### src/rtl/jtcps1_gfx_resp_if.sv
// Scroll GFX fetch port (ROM side) and SDRAM slot port of jtcps1_gfx_resp.
// The responder uses the slave view; the requester/arbiter side uses master.
interface jtcps1_gfx_resp_if;
    localparam int unsigned AW = 20;
    localparam int unsigned DW = 32;
    localparam int unsigned SW = 22;

    logic          rom_cs;
    logic [AW-1:0] rom_addr;
    logic          rom_half;
    logic [DW-1:0] rom_data;
    logic          rom_ok;
    logic          sdram_req;
    logic [SW-1:0] sdram_addr;
    logic          sdram_ack;
    logic          sdram_dok;
    logic [DW-1:0] sdram_data;

    modport slave (
        input  rom_cs, rom_addr, rom_half, sdram_ack, sdram_dok, sdram_data,
        output rom_data, rom_ok, sdram_req, sdram_addr
    );

    modport master (
        output rom_cs, rom_addr, rom_half, sdram_ack, sdram_dok, sdram_data,
        input  rom_data, rom_ok, sdram_req, sdram_addr
    );
endinterface

### src/rtl/jtcps1_gfx_resp.sv
// Two-entry (one per 32-bit half) cache between the CPS1 scroll tile engine
// and its SDRAM slot; misses become single-word requests, with sibling prefetch.
module jtcps1_gfx_resp #(
    parameter logic [21:0] OFFSET   = 22'd0,
    parameter bit          PREFETCH = 1'b1
) (
    input  logic rst,
    input  logic clk,
    input  logic flush,
    jtcps1_gfx_resp_if.slave bus
);
    localparam int unsigned AW = 20;
    localparam int unsigned DW = 32;
    localparam int unsigned SW = 22;

    localparam logic [1:0] ST_IDLE = 2'd0;
    localparam logic [1:0] ST_REQ  = 2'd1;
    localparam logic [1:0] ST_WAIT = 2'd2;

    logic [1:0]    state_q, state_d;
    logic [1:0]    valid_q, valid_d;
    logic [AW-1:0] tag_q [2];
    logic [AW-1:0] tag_d [2];
    logic [DW-1:0] data_q [2];
    logic [DW-1:0] data_d [2];
    logic [AW-1:0] req_tag_q, req_tag_d;
    logic          req_half_q, req_half_d;
    logic          sdram_req_q, sdram_req_d;
    logic [SW-1:0] sdram_addr_q, sdram_addr_d;
    logic          pf_pending_q, pf_pending_d;
    logic [AW-1:0] pf_tag_q, pf_tag_d;
    logic          pf_half_q, pf_half_d;
    logic          flushed_q, flushed_d;
    logic          hit, miss;

    function automatic logic [SW-1:0] word_addr(input logic [AW-1:0] tag, input logic half);
        return OFFSET + SW'({tag, half});
    endfunction

    // Lookup is combinational so rom_ok drops the cycle the address leaves a cached word
    assign hit            = valid_q[bus.rom_half] && (tag_q[bus.rom_half] == bus.rom_addr);
    assign miss           = bus.rom_cs && !hit;
    assign bus.rom_ok     = bus.rom_cs && hit;
    assign bus.rom_data   = data_q[bus.rom_half];
    assign bus.sdram_req  = sdram_req_q;
    assign bus.sdram_addr = sdram_addr_q;

    always_comb begin
        state_d      = state_q;
        valid_d      = valid_q;
        tag_d        = tag_q;
        data_d       = data_q;
        req_tag_d    = req_tag_q;
        req_half_d   = req_half_q;
        sdram_req_d  = sdram_req_q;
        sdram_addr_d = sdram_addr_q;
        pf_pending_d = pf_pending_q;
        pf_tag_d     = pf_tag_q;
        pf_half_d    = pf_half_q;
        flushed_d    = flushed_q;

        case (state_q)
            ST_IDLE: begin
                flushed_d = 1'b0;
                if (miss) begin
                    req_tag_d    = bus.rom_addr;
                    req_half_d   = bus.rom_half;
                    sdram_req_d  = 1'b1;
                    sdram_addr_d = word_addr(bus.rom_addr, bus.rom_half);
                    state_d      = ST_REQ;
                    // A demand fetch of the pending prefetch target makes it redundant
                    if (pf_tag_q == bus.rom_addr && pf_half_q == bus.rom_half) begin
                        pf_pending_d = 1'b0;
                    end
                end else if (PREFETCH && pf_pending_q && !flush) begin
                    req_tag_d    = pf_tag_q;
                    req_half_d   = pf_half_q;
                    sdram_req_d  = 1'b1;
                    sdram_addr_d = word_addr(pf_tag_q, pf_half_q);
                    pf_pending_d = 1'b0;
                    state_d      = ST_REQ;
                end
            end
            ST_REQ: begin
                if (flush) begin
                    flushed_d = 1'b1;
                end
                if (bus.sdram_ack) begin
                    sdram_req_d = 1'b0;
                    state_d     = ST_WAIT;
                end
            end
            ST_WAIT: begin
                if (bus.sdram_dok) begin
                    state_d   = ST_IDLE;
                    flushed_d = 1'b0;
                    // Data from a transfer overlapped by a flush belongs to the old bank
                    if (!flush && !flushed_q) begin
                        data_d[req_half_q]  = bus.sdram_data;
                        tag_d[req_half_q]   = req_tag_q;
                        valid_d[req_half_q] = 1'b1;
                        if (PREFETCH && !(valid_q[~req_half_q] && tag_q[~req_half_q] == req_tag_q)) begin
                            pf_pending_d = 1'b1;
                            pf_tag_d     = req_tag_q;
                            pf_half_d    = ~req_half_q;
                        end
                    end
                end else if (flush) begin
                    flushed_d = 1'b1;
                end
            end
            default: state_d = ST_IDLE;
        endcase

        if (flush) begin
            valid_d      = 2'b00;
            pf_pending_d = 1'b0;
        end
    end

    always_ff @(posedge clk or posedge rst) begin
        if (rst) begin
            state_q      <= ST_IDLE;
            valid_q      <= 2'b00;
            tag_q        <= '{default: '0};
            data_q       <= '{default: '0};
            req_tag_q    <= '0;
            req_half_q   <= 1'b0;
            sdram_req_q  <= 1'b0;
            sdram_addr_q <= '0;
            pf_pending_q <= 1'b0;
            pf_tag_q     <= '0;
            pf_half_q    <= 1'b0;
            flushed_q    <= 1'b0;
        end else begin
            state_q      <= state_d;
            valid_q      <= valid_d;
            tag_q        <= tag_d;
            data_q       <= data_d;
            req_tag_q    <= req_tag_d;
            req_half_q   <= req_half_d;
            sdram_req_q  <= sdram_req_d;
            sdram_addr_q <= sdram_addr_d;
            pf_pending_q <= pf_pending_d;
            pf_tag_q     <= pf_tag_d;
            pf_half_q    <= pf_half_d;
            flushed_q    <= flushed_d;
        end
    end
endmodule

### src/flat_wrapper.sv
// flat-port wrapper written by rule: the top's interface ports become plain ports
module jtcps1_gfx_resp_flat 
#(
    parameter logic [21:0] OFFSET   = 22'd0,
    parameter bit          PREFETCH = 1'b1
)
  (rst, clk, flush, bus_rom_cs, bus_rom_addr, bus_rom_half, bus_sdram_ack, bus_sdram_dok, bus_sdram_data, bus_rom_data, bus_rom_ok, bus_sdram_req, bus_sdram_addr);
  jtcps1_gfx_resp_if bus_i ();
  input  logic rst;
  input  logic clk;
  input  logic flush;
  input wire logic [$bits(bus_i.rom_cs)-1:0] bus_rom_cs;
  input wire logic [$bits(bus_i.rom_addr)-1:0] bus_rom_addr;
  input wire logic [$bits(bus_i.rom_half)-1:0] bus_rom_half;
  input wire logic [$bits(bus_i.sdram_ack)-1:0] bus_sdram_ack;
  input wire logic [$bits(bus_i.sdram_dok)-1:0] bus_sdram_dok;
  input wire logic [$bits(bus_i.sdram_data)-1:0] bus_sdram_data;
  output wire logic [$bits(bus_i.rom_data)-1:0] bus_rom_data;
  output wire logic [$bits(bus_i.rom_ok)-1:0] bus_rom_ok;
  output wire logic [$bits(bus_i.sdram_req)-1:0] bus_sdram_req;
  output wire logic [$bits(bus_i.sdram_addr)-1:0] bus_sdram_addr;
  assign bus_i.rom_cs = bus_rom_cs;
  assign bus_i.rom_addr = bus_rom_addr;
  assign bus_i.rom_half = bus_rom_half;
  assign bus_i.sdram_ack = bus_sdram_ack;
  assign bus_i.sdram_dok = bus_sdram_dok;
  assign bus_i.sdram_data = bus_sdram_data;
  assign bus_rom_data = bus_i.rom_data;
  assign bus_rom_ok = bus_i.rom_ok;
  assign bus_sdram_req = bus_i.sdram_req;
  assign bus_sdram_addr = bus_i.sdram_addr;
  jtcps1_gfx_resp #(.OFFSET(OFFSET), .PREFETCH(PREFETCH)) u_core (.rst(rst), .clk(clk), .flush(flush), .bus(bus_i));
endmodule
### config.mk
export PLATFORM = ihp-sg13g2
export DESIGN_NAME = jtcps1_gfx_resp_flat
export DESIGN_NICKNAME = d
export VERILOG_FILES = /design/src/rtl/jtcps1_gfx_resp_if.sv /design/src/rtl/jtcps1_gfx_resp.sv /design/src/flat_wrapper.sv
export SDC_FILE = /design/constraint.sdc
export NUM_CORES = 1
export LEC_CHECK = 0
export BUFFER_PORTS_ARGS = -buffer_cell sg13g2_buf_2
export CORE_UTILIZATION = 49
export CTS_CLUSTER_DIAMETER = 150
export CTS_CLUSTER_SIZE = 8
export DETAILED_ROUTE_END_ITERATION = 7
export MAX_ROUTING_LAYER = Metal4
export PLACE_DENSITY = 0.72
export RECOVER_POWER = 25
export SETUP_SLACK_MARGIN = 0.3
export SYNTH_ARGS = -nofsm -noshare
export SYNTH_HDL_FRONTEND = slang
export SYNTH_SLANG_ARGS = --single-unit
### constraint.sdc
create_clock -name clk -period 6 [get_ports clk]
set_input_delay 0.6 -clock clk [delete_from_list [all_inputs] [get_ports clk]]
set_output_delay 0.6 -clock clk [all_outputs]
set_load 0.02 [all_outputs]
==> results.json, run 1 <==
{
  "worst_slack_ns": 3.26,
  "synth_cells": 621,
  "ys_ff_latch": 153,
  "ys_types": 31,
  "die_area_um2": 41000,
  "yosys_warnings": 1,
  "sw_frac_of_total_pct": 23.8,
  "hold_path.class": "flip-flop to flip-flop",
  "arrival_ns": 2.14,
  "p_leak_nw": 800,
  "ant_nets": 0,
  "dr.pass1.iters": 5,
  "path_clk_slew_ns": 0.02,
  "finalSetupViolations": 0,
  "power_density_nw_per_um2": 269,
  "via_per_inst": 6.54,
  "status": "complete, but fails checks",
  "max-cap-violations": 0,
  "synth_ff_type": "dfrbpq_1",
  "clock-sinks": 153,
  "grt-ovfl-total": 0,
  "highest-signal-layer": "Metal4",
  "syn_avg_cell_area_um2": 22.1,
  "area_growth_pct": 18.8,
  "via_count": 5360,
  "worst-slew-pin-transition_ns": 0.422,
  "htreeDepth": 5,
  "hold_violations": 0,
  "grt_pass1_wl_um": 41500,
  "postCtsSetupRepairBufs": 0,
  "clk_latency_ns": 0.37,
  "hold_start": "u_core.flushed_q",
  "drv_slew": 0,
  "wl_metal4_um": 945,
  "period_share_pct": 45.6,
  "setup-tns-final_ns": 0,
  "wl_metal2_um": 13500,
  "p_int_mw": 3.34,
  "max_slew_margin_pct": 83.2,
  "diodes": 0,
  "num-fill-cells": 1339,
  "grt_max_degree": 17,
  "grt_usage_pct": 12.1,
  "sequentialPowerShare_pct": 51.4,
  "cts_tree": "built",
  "combPwrFrac_pct": 22.6,
  "r2r_cells": 8,
  "numCtsBuffers": 49,
  "fmax_ghz": 0.365,
  "num-nets-final": 874,
  "place.gp.congestion": 0.672,
  "min_path_cells": 2,
  "wl_um": 26600,
  "grt_setup_unrepaired": "no",
  "port-buffer-count": 113,
  "violations": "fanout limit",
  "finalCriticalPeriod_ns": 2.74,
  "cts_root_buffer": "buf_8",
  "hold_buffers": 0,
  "timing.rr.end": "u_core.pf_tag_q[4]",
  "skew_ns": 0.00602,
  "drv_fanout": 1,
  "ctsResizeCount": 0,
  "antenna_found_initial": 0,
  "pin_count": 115,
  "multi_input_area_um2": 5510,
  "die_h_um": 203,
  "required_ns": 5.40,
  "startpoint": "bus_rom_half",
  "routedWlPerCell_um": 32.4,
  "stdcell_count": 820,
  "startpoint_type": "input pin",
  "row_count": 43,
  "crit_path_end_kind": "output pin",
  "initial_core_util_pct": 50.6,
  "grt_pass1_vias": 5800,
  "dp.cells": 764,
  "clock_path_buffers": 3,
  "peakVddDrop_mv": 5.34,
  "register_area_um2": 7500,
  "detailroute.wirelength.metal3_um": 12100,
  "syn_area_um2": 13700,
  "drive_gt1_share_pct": 19.9,
  "die_x_um": 203,
  "dp_slack_ns": 3.26,
  "synth_nets": 680,
  "whs_endpoint": "u_core.flushed_q",
  "p_switching_mw": 1.04,
  "drc": 0,
  "rr_startpoint": "u_core.bus.sdram_addr[0]",
  "r2r_slack_ns": 3.58,
  "worstSetupPathType": "input pin to output pin",
  "drt_iter0_markers": 241,
  "n_tap_cell": 0,
  "hpwl_um": 20600,
  "p_clk_share_pct": 26.0,
  "core_area_um2": 27200,
  "synth-seq-area-share_pct": 54.5,
  "cp_max_fo": 8
}
==> state kept, by name (all words and copies together), names as in the netlist <==
signal                 cells
u_core.state_q             2
u_core.pf_pending_q        1
u_core.data_q             64
u_core.valid_q             2
u_core.req_tag_q          19
u_core.pf_half_q           1
u_core.bus.sdram_addr      2
u_core.pf_tag_q           20
u_core.bus.sdram_req       1
u_core.flushed_q           1
u_core.tag_q              40
==> power by group through the flow <==
stage                     clock network, mW  registers (mW)  logic, mW
after floorplan                           0            2.22      0.724
after global placement                    0            2.25      0.975
after detailed placement                  0            2.27      0.995
after CTS                              1.15            2.26       1.00
after global routing                   1.20            2.30       1.08
final                                  1.14            2.26      0.993
==> per-layer routing <==
layer	track usage, %	vias to the layer above
Metal1	-	2688
Metal4	0.410	0
Metal2	21.4	2548
Metal5	-	-
Metal3	14.0	124
==> stage by stage <==
stage	utilization [%]	cell area, um2	hold slack (ns)	power [mW]
finish	60.1	16300	0.289	4.39
detailed placement	54.5	14800	0.277	3.26
global route	60.1	16300	0.302	4.58
floorplan	-	13700	0.261	2.94
global placement	54.5	14800	0.281	3.22
CTS	60.2	16300	0.286	4.41
==> layout by cell type (no fill, tap or decap), types with 11 or more instances in the layout <==
cell / count
buf_1: 70
o21ai_1: 25
mux2_1: 175
buf_2: 111
dfrbpq_1: 153
inv_1: 54
buf_16: 16
nand2_1: 25
nand4_1: 11
buf_8: 33
xnor2_1: 56
nor3_1: 23
a221oi_1: 21
==> cells by family after synthesis <==
kind of cell,share of synthesized area (%)
compound gates,4.80
mux,23.1
other cells,0.0528
flops,54.5
simple gates,5.75
xor+xnor,6.44
buf+inv,5.34
==> worst max path at each step <==
stage,endpoint,slack [ns],depth (start not counted)
floorplan,u_core.bus.sdram_addr[0],2.59,1
global placement,bus_rom_ok,3.34,10
detailed placement,bus_rom_ok,3.26,10
CTS,bus_rom_ok,3.25,10
global route,bus_rom_ok,3.12,10
finish,bus_rom_ok,3.26,10
==> area by class of cell <==
type / instances / area share, %
Clock buffer: 49 / 9.21
Clock inverter: 7 / 0.233
Inverter: 47 / 1.57
Multi-Input combinational cell: 382 / 33.8
Sequential cell: 153 / 45.9
Tie cell: 1 / 0.0444
Timing Repair Buffer: 181 / 9.28
==> Yosys cell counts, types with 2 or more instances <==
library cell,n,area share (%)
a21o_1,3,0.28
a21oi_1,6,0.40
a221oi_1,21,2.2
a22oi_1,2,0.16
and2_1,3,0.20
buf_1,22,1.2
buf_2,3,0.20
buf_4,4,0.42
buf_8,8,1.4
dfrbpq_1,153,55
inv_1,47,1.9
mux2_1,175,23
nand2_1,25,1.3
nand2b_1,4,0.26
nand3_1,3,0.20
nand4_1,11,0.87
nor2_1,7,0.37
nor2b_1,2,0.13
nor3_1,23,1.5
nor4_1,4,0.32
o21ai_1,25,1.6
or2_1,2,0.13
xnor2_1,56,5.9
xor2_1,5,0.53
==> worst max-delay path: stages <==
cell     delay (ns)
buf_2          0.11
buf_1          0.23
buf_1          0.21
mux2_1         0.21
xnor2_1        0.10
or4_1          0.20
nor4_2         0.16
nand2_2        0.11
nor2_1         0.09
buf_2          0.12
(Power assumes the default switching activity.)
==> run 2: changes to the inputs <==
==> constraint.sdc (replaced) <==
create_clock -name clk -period 2.77 [get_ports clk]
set_input_delay 0.277 -clock clk [delete_from_list [all_inputs] [get_ports clk]]
set_output_delay 0.277 -clock clk [all_outputs]
set_load 0.02 [all_outputs]
==> run 2 against run 1 <==
- the run still ends with fanout limit unresolved
- die area did not move
- utilization rose by 0.073 points
- cell count rose by 0.24%
- non-clock buffer count grew 2
- clock power is 120% higher
- final area rose by 0.12%
- sequential share of layout area is 0.056 points lower
- critical path depth unchanged
- global-route usage grew 0.15 points
- via count fell by 0.13%
- largest cell class unchanged
==> results.json, run 2 (synthesis gave the netlist of run 1 again) <==
{
  "status": "complete, but fails checks",
  "dr.pass1.iters": 5,
  "required_ns": 3.00,
  "endpoint": "u_core.req_tag_q[17]",
  "worstSetupPathType": "input pin to flip-flop",
  "area_growth_pct": 18.9,
  "skew_ns": 0.0126,
  "finalSetupViolations": 0,
  "fmax_ghz": 0.496,
  "finalCriticalPeriod_ns": 2.01,
  "wl_um": 27100,
  "core_area_um2": 27200,
  "drive_gt1_share_pct": 20.2,
  "grt-ovfl-total": 0,
  "path_delay_family": "buffers and inverters",
  "drv_fanout": 1,
  "routedWlPerCell_um": 32.9,
  "antenna_found_initial": 0,
  "finalInstanceArea_um2": 16300,
  "clock-sinks": 153,
  "max_slew_margin_pct": 81.5,
  "clk_latency_ns": 0.37,
  "startpoint_type": "input pin",
  "mostFrequentLayoutCell": "mux2_1",
  "num-nets-final": 876,
  "drv_slew": 0,
  "worst-slew-pin-transition_ns": 0.463,
  "drc": 0,
  "rr_startpoint": "u_core.bus.sdram_addr[0]",
  "place_area_um2": 14800,
  "cp_common_cell": "buf_1",
  "drt_iter0_markers": 249,
  "peakVddDrop_mv": 5.60,
  "grt_max_degree": 17,
  "max-cap-violations": 0,
  "numCtsBuffers": 49,
  "crit_path_end_kind": "flip-flop",
  "arrival_ns": 2.24,
  "pin_count": 115,
  "grt_setup_unrepaired": "no",
  "violations": "fanout limit",
  "r2r_cells": 8,
  "path_clk_slew_ns": 0.02,
  "r2r_slack_ns": 0.82,
  "top_regs": "u_core.data_q: 64 flops, u_core.tag_q: 40 flops, u_core.pf_tag_q: 20 flops",
  "die_h_um": 203,
  "setup-tns-final_ns": 0,
  "cts_tree": "built",
  "hold_violations": 0,
  "slowest_delay_ns": 0.39,
  "initial_core_util_pct": 50.6,
  "row_count": 43,
  "die_x_um": 203,
  "startpoint": "bus_rom_half",
  "diodes": 0,
  "n_tap_cell": 0,
  "num-fill-cells": 1295,
  "hpwl_um": 20600,
  "power_density_nw_per_um2": 583,
  "ctsResizeCount": 0,
  "postCtsSetupRepairBufs": 0,
  "via_per_inst": 6.51,
  "htreeDepth": 5,
  "via_count": 5353,
  "final_cell_mix": "mux2_1, dfrbpq_1, buf_2",
  "die_area_um2": 41000,
  "ant_nets": 0,
  "grt_pass1_vias": 5885,
  "cp.depth": 10,
  "port-buffer-count": 113,
  "cp_max_fo": 8,
  "p_leak_nw": 804,
  "period_share_pct": 72.7,
  "hold_buffers": 0,
  "critPathBufInv": 3,
  "timing.rr.end": "u_core.pf_tag_q[9]",
  "grt_usage_pct": 12.3,
  "hold_path.class": "input pin to flip-flop",
  "grt_pass1_wl_um": 41800,
  "cts_root_buffer": "buf_8",
  "place.gp.congestion": 0.664,
  "clock_path_buffers": 3,
  "largest_register": "u_core.data_q",
  "slowest_stage": "o21ai_1",
  "worstPathCellList": "buf_2 -> buf_1 -> mux2_1 -> xnor2_1 -> or4_1 -> nor4_2 -> nand2_2 -> o21ai_1 -> buf_1 -> a221oi_1",
  "largest_reg_flops": 64
}
[run 2: cell types whose count changed in the layout (fill, tap and decap cells not counted)]
cell / delta
buf_2: +3
buf_1: -1
[run 2: power breakdown]
group | switching (mW) | internal (mW) | total [mW]
Sequential | 0.533 | 4.36 | 4.89
Clock | 0.767 | 1.72 | 2.49
Combinational | 0.991 | 1.16 | 2.15
[run 2: area by class of cell]
type | instances | area, um2 | area share (%)
clock buffers | 49 | 1500 | 9.20
flip-flops and latches | 153 | 7500 | 45.8
multi-input cells | 382 | 5510 | 33.7
tie cells | 1 | 7.26 | 0.0444
clock inverters | 7 | 38.1 | 0.233
inverters | 47 | 256 | 1.56
repair buffers | 183 | 1530 | 9.39
[run 2: routing by layer]
layer   track usage (%)  up-vias  wire length, um
Metal1                -     2694                -
Metal5                -        -                0
Metal2             21.4     2543            13700
Metal3             14.6      116            12600
Metal4            0.108        0              725
[run 2: worst min-delay path by stage]
stage                  startpoint           endpoint  depth (start not counted)  slack (ns)
6_report                    flush  u_core.valid_q[1]                          2        0.09
5_1_grt        bus_sdram_data[26]  u_core.data_q[26]                          2        0.06
4_1_cts        bus_sdram_data[26]  u_core.data_q[26]                          2        0.07
3_5_place_dp     u_core.flushed_q   u_core.flushed_q                          2        0.28
3_3_place_gp     u_core.flushed_q   u_core.flushed_q                          2        0.27
2_1_floorplan    u_core.flushed_q   u_core.flushed_q                          2        0.26
[run 2: through the flow]
step	hold slack, ns	power (mW)	std cells	worst slack, ns	utilization (%)
6_report	0.0931	9.53	822	0.755	60.2
5_1_grt	0.0568	9.93	822	0.618	60.2
4_1_cts	0.0717	9.57	822	0.796	60.2
3_5_place_dp	0.283	7.06	766	0.420	54.5
3_3_place_gp	0.274	6.99	766	0.502	54.5
2_1_floorplan	0.261	6.36	621	0.956	-
